<file path="src/rtl/unified_mem_ctrl_if.sv">
`default_nettype none
// ============================================================================
//  Module   : unified_mem_ctrl_if
//  Brief    : Core-side request/response bus and backing-RAM port of
//             unified_mem_ctrl, bundled with controller/requester modports.
//  Revision : 1.0
// ============================================================================
interface unified_mem_ctrl_if #(
    parameter int DATA_W = 16,
    parameter int ADDR_W = 16
);
    logic              i_fetch;
    logic [ADDR_W-1:0] i_addr;
    logic              re;
    logic              we;
    logic [ADDR_W-1:0] d_addr;
    logic [DATA_W-1:0] wrt_data;
    logic [DATA_W-1:0] instr;
    logic [DATA_W-1:0] rd_data;
    logic              ready;
    logic [ADDR_W-1:0] mem_addr;
    logic [DATA_W-1:0] mem_wdata;
    logic              mem_re;
    logic              mem_we;
    logic [DATA_W-1:0] mem_rdata;

    modport slave (
        input  i_fetch, i_addr, re, we, d_addr, wrt_data, mem_rdata,
        output instr, rd_data, ready, mem_addr, mem_wdata, mem_re, mem_we
    );

    modport master (
        output i_fetch, i_addr, re, we, d_addr, wrt_data, mem_rdata,
        input  instr, rd_data, ready, mem_addr, mem_wdata, mem_re, mem_we
    );
endinterface
`default_nettype wire

</file>
<file path="src/rtl/unified_mem_ctrl.sv">
`default_nettype none
// ============================================================================
//  Module   : unified_mem_ctrl
//  Brief    : Serialises the data access and instruction fetch of one pipeline
//             advance onto a single-ported fixed-latency RAM; drives ready.
//             Optional one-entry fetch buffer enabled by macro ILINE_BUF_EN.
//  Revision : 1.0
// ============================================================================
module unified_mem_ctrl #(
    parameter int DATA_W  = 16,
    parameter int ADDR_W  = 16,
    parameter int MEM_LAT = 2
) (
    input  wire logic             clk,
    input  wire logic             rst,
    unified_mem_ctrl_if.slave     bus
);
    typedef enum logic [1:0] {
        ST_IDLE  = 2'd0,
        ST_DATA  = 2'd1,
        ST_INSTR = 2'd2,
        ST_DONE  = 2'd3
    } state_t;

    localparam logic [3:0] C_LAST = 4'(MEM_LAT - 1);

    state_t            state_q;
    logic [3:0]        cnt_q;
    logic [ADDR_W-1:0] iaddr_q;
    logic              fetch_q;
    logic              re_q;
    logic [DATA_W-1:0] instr_q;
    logic [DATA_W-1:0] rd_data_q;
    logic [ADDR_W-1:0] mem_addr_q;
    logic [DATA_W-1:0] mem_wdata_q;
    logic              mem_re_q;
    logic              mem_we_q;

    logic w_req;
    logic w_last;

    assign w_req  = bus.re | bus.we | bus.i_fetch;
    assign w_last = (cnt_q == C_LAST);

`ifdef ILINE_BUF_EN
    logic [ADDR_W-1:0] buf_tag_q;
    logic [DATA_W-1:0] buf_data_q;
    logic              buf_valid_q;
    logic              w_idle_hit;
    logic              w_data_hit;

    assign w_idle_hit = buf_valid_q && (buf_tag_q == bus.i_addr);
    // A store to the buffered address in this DATA phase kills the hit.
    assign w_data_hit = buf_valid_q && (buf_tag_q == iaddr_q) &&
                        !(mem_we_q && (mem_addr_q == buf_tag_q));
`endif

    always_ff @(posedge clk or posedge rst) begin
        if (rst) begin
            state_q     <= ST_IDLE;
            cnt_q       <= '0;
            iaddr_q     <= '0;
            fetch_q     <= 1'b0;
            re_q        <= 1'b0;
            instr_q     <= '0;
            rd_data_q   <= '0;
            mem_addr_q  <= '0;
            mem_wdata_q <= '0;
            mem_re_q    <= 1'b0;
            mem_we_q    <= 1'b0;
`ifdef ILINE_BUF_EN
            buf_tag_q   <= '0;
            buf_data_q  <= '0;
            buf_valid_q <= 1'b0;
`endif
        end else begin
            case (state_q)
                ST_IDLE: begin
                    if (w_req) begin
                        iaddr_q <= bus.i_addr;
                        fetch_q <= bus.i_fetch;
                        re_q    <= bus.re;
                        cnt_q   <= '0;
                        if (bus.re || bus.we) begin
                            state_q    <= ST_DATA;
                            mem_addr_q <= bus.d_addr;
                            mem_we_q   <= bus.we;
                            mem_re_q   <= bus.re & ~bus.we;
                            if (bus.we) begin
                                mem_wdata_q <= bus.wrt_data;
                            end
`ifdef ILINE_BUF_EN
                        end else if (w_idle_hit) begin
                            state_q <= ST_DONE;
                            instr_q <= buf_data_q;
`endif
                        end else begin
                            state_q    <= ST_INSTR;
                            mem_addr_q <= bus.i_addr;
                            mem_re_q   <= 1'b1;
                        end
                    end
                end
                ST_DATA: begin
                    if (!w_last) begin
                        cnt_q <= cnt_q + 4'd1;
                    end else begin
                        cnt_q    <= '0;
                        mem_we_q <= 1'b0;
                        if (re_q && mem_we_q) begin
                            rd_data_q <= '0;
                        end else if (mem_re_q) begin
                            rd_data_q <= bus.mem_rdata;
                        end
`ifdef ILINE_BUF_EN
                        if (mem_we_q && (mem_addr_q == buf_tag_q)) begin
                            buf_valid_q <= 1'b0;
                        end
                        if (fetch_q && w_data_hit) begin
                            state_q  <= ST_DONE;
                            instr_q  <= buf_data_q;
                            mem_re_q <= 1'b0;
                        end else
`endif
                        if (fetch_q) begin
                            state_q    <= ST_INSTR;
                            mem_addr_q <= iaddr_q;
                            mem_re_q   <= 1'b1;
                        end else begin
                            state_q  <= ST_DONE;
                            mem_re_q <= 1'b0;
                        end
                    end
                end
                ST_INSTR: begin
                    if (!w_last) begin
                        cnt_q <= cnt_q + 4'd1;
                    end else begin
                        cnt_q    <= '0;
                        instr_q  <= bus.mem_rdata;
                        mem_re_q <= 1'b0;
                        state_q  <= ST_DONE;
`ifdef ILINE_BUF_EN
                        buf_tag_q   <= iaddr_q;
                        buf_data_q  <= bus.mem_rdata;
                        buf_valid_q <= 1'b1;
`endif
                    end
                end
                default: begin
                    state_q <= ST_IDLE;
                end
            endcase
        end
    end

    // Idle readiness follows the live request lines so an empty advance never stalls.
    assign bus.ready     = ~rst & ((state_q == ST_DONE) |
                                   ((state_q == ST_IDLE) & ~w_req));
    assign bus.instr     = instr_q;
    assign bus.rd_data   = rd_data_q;
    assign bus.mem_addr  = mem_addr_q;
    assign bus.mem_wdata = mem_wdata_q;
    assign bus.mem_re    = mem_re_q;
    assign bus.mem_we    = mem_we_q;

endmodule
`default_nettype wire

</file>
<file path="src/flat_wrapper.sv">
// flat-port wrapper written by rule: the top's interface ports become plain ports
module unified_mem_ctrl_flat 
#(
    parameter int DATA_W  = 16,
    parameter int ADDR_W  = 16,
    parameter int MEM_LAT = 2
)
  (clk, rst, bus_i_fetch, bus_i_addr, bus_re, bus_we, bus_d_addr, bus_wrt_data, bus_mem_rdata, bus_instr, bus_rd_data, bus_ready, bus_mem_addr, bus_mem_wdata, bus_mem_re, bus_mem_we);
  unified_mem_ctrl_if #(.DATA_W(DATA_W), .ADDR_W(ADDR_W)) bus_i ();
  input  wire logic clk;
  input  wire logic rst;
  input wire logic [$bits(bus_i.i_fetch)-1:0] bus_i_fetch;
  input wire logic [$bits(bus_i.i_addr)-1:0] bus_i_addr;
  input wire logic [$bits(bus_i.re)-1:0] bus_re;
  input wire logic [$bits(bus_i.we)-1:0] bus_we;
  input wire logic [$bits(bus_i.d_addr)-1:0] bus_d_addr;
  input wire logic [$bits(bus_i.wrt_data)-1:0] bus_wrt_data;
  input wire logic [$bits(bus_i.mem_rdata)-1:0] bus_mem_rdata;
  output wire logic [$bits(bus_i.instr)-1:0] bus_instr;
  output wire logic [$bits(bus_i.rd_data)-1:0] bus_rd_data;
  output wire logic [$bits(bus_i.ready)-1:0] bus_ready;
  output wire logic [$bits(bus_i.mem_addr)-1:0] bus_mem_addr;
  output wire logic [$bits(bus_i.mem_wdata)-1:0] bus_mem_wdata;
  output wire logic [$bits(bus_i.mem_re)-1:0] bus_mem_re;
  output wire logic [$bits(bus_i.mem_we)-1:0] bus_mem_we;
  assign bus_i.i_fetch = bus_i_fetch;
  assign bus_i.i_addr = bus_i_addr;
  assign bus_i.re = bus_re;
  assign bus_i.we = bus_we;
  assign bus_i.d_addr = bus_d_addr;
  assign bus_i.wrt_data = bus_wrt_data;
  assign bus_i.mem_rdata = bus_mem_rdata;
  assign bus_instr = bus_i.instr;
  assign bus_rd_data = bus_i.rd_data;
  assign bus_ready = bus_i.ready;
  assign bus_mem_addr = bus_i.mem_addr;
  assign bus_mem_wdata = bus_i.mem_wdata;
  assign bus_mem_re = bus_i.mem_re;
  assign bus_mem_we = bus_i.mem_we;
  unified_mem_ctrl #(.DATA_W(DATA_W), .ADDR_W(ADDR_W), .MEM_LAT(MEM_LAT)) u_core (.clk(clk), .rst(rst), .bus(bus_i));
endmodule
</file>
<file path="config.mk">
export PLATFORM = asap7
export DESIGN_NAME = unified_mem_ctrl_flat
export DESIGN_NICKNAME = d
export VERILOG_FILES = /design/src/rtl/unified_mem_ctrl_if.sv /design/src/rtl/unified_mem_ctrl.sv /design/src/flat_wrapper.sv
export SDC_FILE = /design/constraint.sdc
export NUM_CORES = 1
export LEC_CHECK = 0
export BUFFER_PORTS_ARGS = -buffer_cell BUFx2_ASAP7_75t_R
export CORE_MARGIN = 0.5
export CORE_UTILIZATION = 40
export CORNER = BC
export CTS_BUF_LIST = BUFx2_ASAP7_75t_R
export DETAILED_ROUTE_END_ITERATION = 8
export GPL_TIMING_DRIVEN = 0
export HOLD_SLACK_MARGIN = 15.0
export MAX_ROUTING_LAYER = M5
export PLACE_DENSITY = 0.67
export RECOVER_POWER = 25
export SYNTH_ARGS = -nofsm -noshare
export SYNTH_HDL_FRONTEND = slang
export SYNTH_SLANG_ARGS = --single-unit
</file>
<file path="constraint.sdc">
# times in ps, capacitances in fF
create_clock -name clk -period 1300 [get_ports clk]
set_clock_uncertainty 20 [all_clocks]
set_input_delay 390 -clock clk [delete_from_list [all_inputs] [get_ports clk]]
set_output_delay 390 -clock clk [all_outputs]
set_load 2 [all_outputs]
</file>
# Word level (Yosys, flattened, before mapping)
# Cells that the tools add are included.
classes:
  n_reduce_logical: 17
  n_bitwise: 9
  eq_ne: 9
  add_sub_neg: 1
  mux: 25
ops:
  columns: ["op", "count"]
  rows:
  - ["$mux 16", 6]
  - ["$pmux 16 s2", 1]
  - ["$reduce_and 4->1", 4]
  - ["$ne 2x1->1 const B", 5]
  - ["$mux 1", 8]
  - ["$mux 2", 4]
  - ["$mux 4", 2]
  - ["$pmux 4 s2", 1]
  - ["$pmux 2 s3", 1]
  - ["$reduce_and 2->1", 3]
  - ["$reduce_and 3->1", 2]
  - ["$reduce_bool 2->1", 3]
  - ["$add 4x1->4 const B", 1]
  - ["$eq 2x2->1 const B", 2]
  - ["$eq 4x1->1 const B", 1]
  - ["$and 1x1->1", 3]
  - ["$not 1->1", 3]
  - ["$or 1x1->1", 3]
  - ["$pmux 1 s3", 1]
  - ["$reduce_bool 3->1", 1]
  - ["$eq 2x1->1 const B", 1]
  - ["$logic_not 2->1", 1]
  - ["$pmux 1 s2", 1]
  - ["$reduce_or 2->1", 1]
  - ["2 further kinds", 2]
totals:
  elab_cells: 72
  input_bits: 69
  output_inout_bits: 67
  register_bits: 90

# Logic depth before layout (Yosys ltp)
# Gate-level depths: netlist (run 1).
logic_depth:
  word_depth: 6
  depth_mapped: 7
  depth_no_buf: 4

# Worst setup path after synthesis (run 1)
# OpenSTA, ideal clock, no wires.
synth_timing:
  path_kind: "in2out"
  start: "input rst"
  end: "output bus_ready"
  setup_slack_ps: 251.1
  arrival_ps: 638.9
  cell_stages: 2
  required_ps: 890.0
  n_path_buf: 0
  path_cell_list: "INVx1 -> AND3x1"
synth_via:
  elab_chain_len: 2
synth_rtl:
  columns: ["item", "line", "text"]
  rows:
  - ["from (decl)", "flat_wrapper.sv:11", "input wire logic rst;"]
  - ["$not 1->1", "unified_mem_ctrl.sv:158", "assign bus.ready = ~rst & ((state_q == ST_DONE) |"]
  - ["$and 1x1->1", "unified_mem_ctrl.sv:158", null]
  - ["to (decl)", "flat_wrapper.sv:21", "output wire logic [$bits(bus_i.ready)-1:0] bus_ready;"]
# Every way passes these cells.

# Worst setup path in the final report (run 1)
layout_timing:
  start: "input bus_we"
  end: "output bus_ready"
layout_via:
  elab_chain_len: 6
layout_rtl:
  columns: ["item", "line", "text"]
  rows:
  - ["from (decl)", "flat_wrapper.sv:15", "input wire logic [$bits(bus_i.we)-1:0] bus_we;"]
  - ["$or 1x1->1 (2 in series)", "unified_mem_ctrl.sv:42", "assign w_req = bus.re | bus.we | bus.i_fetch;"]
  - ["$not 1->1", "unified_mem_ctrl.sv:159", "((state_q == ST_IDLE) & ~w_req));"]
  - ["$and 1x1->1", "unified_mem_ctrl.sv:159", null]
  - ["$or 1x1->1", "unified_mem_ctrl.sv:158", null]
  - ["$and 1x1->1", "unified_mem_ctrl.sv:158", null]
# Every way passes these cells.

==> results of run 1 <==
-- power by group through the flow --
| stage | registers (mW) | logic [mW] | clock network [mW] |
|---|---|---|---|
| floorplan | 0.206 | 0.247 | 0 |
| CTS | 0.206 | 0.320 | 0.0516 |
| detailed placement | 0.209 | 0.320 | 0 |
| global placement | 0.210 | 0.315 | 0 |
| finish | 0.206 | 0.318 | 0.0508 |
| global route | 0.209 | 0.333 | 0.0549 |
-- metrics by stage --
step,instance area [sq um],instances
2_1_floorplan,69.7,524
3_5_place_dp,82.8,754
4_1_cts,84.0,770
6_report,83.4,770
3_3_place_gp,82.2,752
5_1_grt,83.4,770
-- synth_stat cells, drive strengths merged --
master / n / area [sq um]
DFFASRHQN: 90 / 34.1
INV: 74 / 3.28
OA21: 66 / 6.74
AO21: 40 / 3.50
NAND2: 36 / 3.15
BUF: 33 / 2.74
AOI21: 18 / 2.10
AO32: 17 / 1.98
OA211: 17 / 1.98
AOI221: 16 / 3.27
AND2: 5 / 0.496
AND3: 4 / 0.350
OAI21: 4 / 0.467
OR3: 4 / 0.350
AND4: 2 / 0.204
OR2: 2 / 0.175
AO221: 1 / 0.146
NOR2: 1 / 0.146
OR4: 1 / 0.102
OR5: 1 / 0.117
TIEHI: 1 / 0.0437
XNOR2: 1 / 0.160
XOR2: 1 / 0.160
-- cells in the final DEF, fill, tap and decap left out, drive strengths merged, types with 2 or more instances in the layout --
cell	synthesis	layout
AND2	5	5
AND3	4	4
AND4	2	2
AO21	40	40
AO32	17	17
AOI21	18	18
AOI221	16	16
BUF	33	178
DFFASRHQN	90	90
INV	74	81
NAND2	36	36
OA21	66	66
OA211	17	17
OAI21	4	4
OR2	2	2
OR3	4	4
TIEHI	1	90
-- flip-flops by register name, indices dropped and copies added, names as in the netlist --
name and cells:
u_core.bus.instr 16, u_core.bus.mem_addr 16, u_core.bus.mem_re 1, u_core.bus.mem_wdata 16, u_core.bus.mem_we 1, u_core.bus.rd_data 16
u_core.cnt_q 4, u_core.fetch_q 1, u_core.iaddr_q 16, u_core.re_q 1, u_core.state_q 2
-- cell families (layout without fill, tap and decap cells) --
| kind of cell | count (synthesis) | after routing | share of synthesized area |
|---|---|---|---|
| AOI/OAI and AO/OA | 179 | 179 | 0.307 |
| DFF | 90 | 90 | 0.519 |
| other | 1 | 90 | 0.000665 |
| xor gates and xnor gates | 2 | 2 | 0.00488 |
| buffers and inverters | 107 | 259 | 0.0916 |
| and+or+nand+nor | 56 | 56 | 0.0774 |
-- layout make-up --
cell class                 instances  area (sq um)
tap                               94          2.74
inverter                          74          3.28
fill                             880          78.3
timing repair buffer             136          9.91
multi-input combinational        237          25.6
clock buffer                       9         0.656
clock inverter                     7         0.539
buffer                            33          2.67
tie                               90          3.94
sequential                        90          34.1
-- how the worst max path moves through the flow --
| stage | startpoint | endpoint | slack, ps | depth (start not counted) |
|---|---|---|---|---|
| final | bus_we | bus_ready | 359 | 7 |
| after CTS | bus_we | bus_ready | 372 | 7 |
| after floorplan | rst | bus_ready | 251 | 2 |
| after global placement | rst | bus_ready | 171 | 4 |
| after detailed placement | bus_we | bus_ready | 372 | 7 |
| after global routing | bus_we | bus_ready | 355 | 7 |
-- tightest hold or removal path, cell delays in order (launching register included) --
cell	delay, ps
DFFASRHQNx1	42
INVx1	7
AO32x1	14
-- routing by layer --
layer | wire, um | part of all wire | track usage
M3 | 723 | 0.48 | 0.193
M4 | 115 | 0.077 | 0.0258
M7 | 0 | 0 | -
M5 | 66 | 0.044 | 0.0381
M6 | 0 | 0 | -
M2 | 594 | 0.40 | 0.229
==> impl_metrics.csv, run 1 <==
group,metric,value,unit
critical_path,start_kind,"input pin",
drt,antenna_left,0,
pwr,p_leak,36.2,nW
drt,drt-initial-drc-count,162,
critical_path,crit_chain,"BUFx2, OR2x2, OAI21x1, BUFx6f, BUFx2, AND3x1, BUFx2",
run_status,outcome,"finished, final reports clean",
critical_path,path_delay_family,"buffers and inverters",
die,io_pins,136,
critical_path,crit_type,"input pin to output pin",
timing,max_freq,1060,MHz
drt,post_drt_via_cell_ratio,6.68,
placement,post-place-ws,372,ps
die,dieArea,191,sq um
clocking,clock_latency,51,ps
die,start_util,0.407,
synthesis,ys_warn_count,1,
global_routing,gr-total-overflow,0,
synthesis,ys_seq_elements,90,
pwr,clockPowerShare,0.088,
clocking,cts.clk_slew.worst_paths,35,ps
timing,period_minus_slack,941,ps
clocking,cts_max_level,3,
die,core_area,162,sq um
cells_and_area,syn2layout_area_growth,26.9,%
synthesis,syn_area_per_cell,0.151,sq um
placement,port_buffers,134,
clocking,cts_made_buffers,9,
cells_and_area,drive_gt1_frac,0.413,
placement,gp_congestion,0.608,
global_routing,grt_pass1_wl,2420,um
min_path,hold_class,"flop to flop",
pwr,p_int,346,uW
pwr,ir_drop,1360,uV
critical_path,r2r_end,"u_core.bus.mem_addr[12]",
pwr,power_switching,229,uW
critical_path,required,890,ps
cells_and_area,n_antenna_cell,0,
timing,hold_viol_final,0,
critical_path,cp_slowest_cell,"BUFx2",
synthesis,netlist_area,65.8,sq um
synthesis,ys_types,28,
die,die_w,13.8,um
global_routing,globalRouteTotalUtil,0.129,
run,max_cap_violations,0,
drt,vias,5145,
drt,wl_per_cell,1.95,um
global_routing,grt_pass1_vias,5068,
timing,setup_violations,0,
timing,finalCritPeriodShare,0.724,
clocking,cts_sinks,90,
timing,tightest_slew,160,ps
synthesis,synth_cells,435,
synthesis,yosysSeqAreaShare,0.519,
drt,drt_drc_violations_left,0,
timing,whs,26.7,ps
die,rows,47,
timing,relSlewSlack,0.501,
placement,dp_hpwl,1110,um
clocking,cts_setup_buffers,0,
pwr,seqPwrFrac,0.358,
clocking,post_cts_resized,0,
critical_path,path_max_fanout,10,
clocking,ctsHoldBuffers,0,
cells_and_area,layout.nets,740,
critical_path,crit_top_cell,"BUFx2",
critical_path,cp_num_buf_inv,4,
pwr,powerDensity,6890,mW/mm^2
critical_path,cp-end-kind,"output pin",
min_path,min_to,"u_core.bus.rd_data[0]",
die,die_h,13.8,um
drt,firstDrtPassIters,6,
critical_path,cpPeakStageDelay,26,ps
critical_path,reg2reg_slack,1079,ps
timing,slew_viol_final,0,
clocking,tritoncts,"built",
pwr,comb_power_share,0.554,
min_path,holdCritStartpoint,"u_core.bus.rd_data[0]",
critical_path,worst_r2r_path_depth,6,
cells_and_area,utilization,0.516,
timing,tns,0,ps
timing,rsz0062_at_grt,"false",
timing,worst_slack,359,ps
pwr,netSwitchingFraction,0.398,
drt,drt-total-wl,1500,um
pwr,p_total,575,uW
critical_path,cp.arrival,531,ps
clocking,root_buffer,"BUFx2",
min_path,min_path_cells,2,
global_routing,grt_max_degree,39,
critical_path,r2r-start,"u_core.cnt_q[2]",
clocking,cts_buffer_depth,2,
No activity file was read; power rests on OpenSTA's default activity.
==> run 2, diff against run 1 <==
- ABC_AREA: not set -> 1
- PLACE_DENSITY: 0.67 -> 0.69
- clock period: 1300 -> 863 ps (I/O delays scaled with it)
==> run 2 against run 1 <==
Net effect: clock power grew 48%; first-iteration DRC count down 62%; die area up 6.7%; utilization shrank 0.93 points; design area increased by 6.3%; wire length down 4.8%; global-route usage down 1.4 points; sequential cell count unchanged; highest routed layer unchanged; sequential power is 48% higher.
==> impl_metrics.csv, run 2 <==
group,metric,value,unit
cells_and_area,final_common_cell,"BUFx2",
synthesis,synthArstFlopShare,1.00,
clocking,cts_max_level,3,
critical_path,start_kind,"input pin",
placement,gp_congestion,0.602,
cells_and_area,syn2layout_area_growth,25.8,%
global_routing,grt_pass1_wl,2370,um
drt,antenna_left,0,
drt,wl_per_cell,1.66,um
drt,firstDrtPassIters,4,
run_status,outcome,"finished, final reports clean",
pwr,p_total,907,uW
die,core_area,175,sq um
die,rows,49,
critical_path,r2r_end,"u_core.bus.rd_data[2]",
synthesis,ys_warn_count,1,
clocking,cts.clk_slew.worst_paths,33,ps
clocking,cts_made_buffers,9,
placement,dp_hpwl,1130,um
die,die_w,14.3,um
synthesis,netlist_area,70.5,sq um
pwr,power_switching,417,uW
critical_path,reg2reg_slack,613,ps
placement,placed_cells,844,
critical_path,crit_type,"input pin to output pin",
critical_path,cp-startpoint,"bus_we",
cells_and_area,drive_gt1_frac,0.253,
run,max_cap_violations,0,
clocking,clock_latency,51,ps
pwr,p_leak,36.5,nW
timing,finalCritPeriodShare,0.742,
timing,setup_violations,0,
pwr,seqPwrFrac,0.335,
clocking,post_cts_resized,0,
timing,relSlewSlack,0.504,
critical_path,path_max_fanout,10,
drt,drt-total-wl,1430,um
cells_and_area,fin_cells,860,
critical_path,cpPeakStageDelay,25,ps
pwr,netSwitchingFraction,0.460,
synthesis,synth_top_area_frac,0.484,
cells_and_area,final_cell_mix,"BUFx2 (166), INVx1 (111), DFFASRHQNx1 (90), TIEHIx1 (90), OAI21x1 (88)",
drt,drt-initial-drc-count,62,
critical_path,crit_chain,"BUFx2, BUFx2, NOR3x1, OAI21x1, NOR2x1, BUFx2",
synthesis,yosysTopAreaCell,"DFFASRHQNx1",
synthesis,syn_area_per_cell,0.136,sq um
critical_path,r2r-start,"u_core.state_q[0]",
timing,tightest_slew,159,ps
drt,drt_drc_violations_left,0,
timing,rsz0062_at_grt,"false",
synthesis,synth_commonest_cells,"INVx1 (111), DFFASRHQNx1 (90), OAI21x1 (88)",
placement,place_area,87.8,sq um
pwr,ir_drop,2240,uV
cells_and_area,layout.nets,826,
timing,hold_viol_final,0,
timing,slew_viol_final,0,
synthesis,ys_top_cells_by_area,"DFFASRHQNx1 (48%), OAI21x1 (15%), AO21x1 (8.7%)",
placement,port_buffers,135,
synthesis,synthFlopType,"DFFASRHQNx1",
timing,tns,0,ps
drt,vias,5219,
clocking,cts_sinks,90,
pwr,clockPowerShare,0.083,
timing,max_freq,1560,MHz
timing,period_minus_slack,640,ps
synthesis,yosysSeqAreaShare,0.484,
die,start_util,0.403,
drt,post_drt_via_cell_ratio,6.07,
cells_and_area,n_antenna_cell,0,
clocking,cts_setup_buffers,0,
synthesis,synth_cells,520,
pwr,comb_power_share,0.582,
critical_path,required,584,ps
global_routing,grt_pass1_vias,5105,
pwr,p_int,490,uW
clocking,root_buffer,"BUFx2",
die,io_pins,136,
global_routing,gr-total-overflow,0,
cells_and_area,final_cell_area,88.7,sq um
critical_path,cp_slowest_cell,"BUFx2",
global_routing,grt_max_degree,38,
global_routing,globalRouteTotalUtil,0.115,
synthesis,ys_types,24,
min_path,hold_class,"flop to flop",
critical_path,crit_top_cell,"BUFx2",
synthesis,ys_seq_elements,90,
critical_path,cp-end-kind,"output pin",
synthesis,synth.most_common_cell,"INVx1",
critical_path,cp.arrival,361,ps
clocking,cts_buffer_depth,2,
clocking,ctsHoldBuffers,0,
critical_path,endpoint,"bus_ready",
pwr,powerDensity,10200,mW/mm^2
die,dieArea,204,sq um
clocking,tritoncts,"built",
die,die_h,14.3,um
critical_path,worst_r2r_path_depth,8,
run 2: cell types whose count changed after synthesis, sizes merged, moves of 3 or more:
cell and delta:
AND2 -3, AND3 +13, AO21 +30, AO32 -17, AOI221 -16, BUF -7
INV +38, NAND2 -10, NOR2 +58, OA21 -64, OA211 -17, OAI21 +84
OR3 -4
run 2: cells by family after synthesis:
logic type      after synthesis  synth area share
flops                        90             0.484
simple gates                107             0.140
other cells                   1          0.000620
compound gates              182             0.273
buf+inv                     138            0.0984
xor+xnor                      2           0.00455
run 2: per-stage QoR:
step | hold WS [ps] | worst slack (ps) | utilization
5_1_grt | 26.3 | 219 | 0.507
6_report | 24.8 | 223 | 0.507
4_1_cts | 25.0 | 223 | 0.508
2_1_floorplan | 22.6 | 257 | -
3_5_place_dp | 24.5 | 223 | 0.501
3_3_place_gp | 23.7 | 224 | 0.498
run 2: final cells by class:
| cell class | count | area (sq um) |
|---|---|---|
| fill | 955 | 86.3 |
| clock buffer | 9 | 0.656 |
| multi-input combinational | 291 | 29.4 |
| timing repair buffer | 137 | 10.2 |
| clock inverter | 7 | 0.539 |
| tie | 90 | 3.94 |
| inverter | 112 | 4.91 |
| tap | 98 | 2.86 |
| sequential | 90 | 34.1 |
| buffer | 26 | 2.03 |
run 2: per-layer routing:
layer,share of wire,vias to the layer above,track usage,wire (um)
M6,0,0,-,0
M3,0.49,347,0.175,697
M2,0.39,2780,0.204,550
M1,-,2012,-,-
M7,0,-,-,0
M5,0.040,0,0.0325,57
M4,0.085,80,0.0224,122
run 2: worst min-delay path by stage:
stage / from / to / slack, ps / cells after the start
final: u_core.cnt_q[3] / u_core.cnt_q[3] / 25 / 1
after global routing: u_core.cnt_q[3] / u_core.cnt_q[3] / 26 / 1
after CTS: u_core.cnt_q[3] / u_core.cnt_q[3] / 25 / 1
after detailed placement: u_core.cnt_q[3] / u_core.cnt_q[3] / 24 / 1
after global placement: u_core.cnt_q[3] / u_core.cnt_q[3] / 24 / 1
after floorplan: u_core.cnt_q[1] / u_core.cnt_q[1] / 23 / 1
run 2: worst max-delay path: cells and delay by family:
| kind | cells | cell delay [ps] |
|---|---|---|
| compound gates | 1 | 19 |
| buf+inv | 3 | 55 |
| simple gates | 2 | 27 |
run 2: power groups by stage:
stage          sequential, mW  combinational [mW]  clock [mW]
5_1_grt                 0.307               0.556      0.0814
3_5_place_dp            0.310               0.530           0
2_1_floorplan           0.307               0.416           0
6_report                0.304               0.528      0.0754
4_1_cts                 0.304               0.532      0.0769
3_3_place_gp            0.310               0.523           0
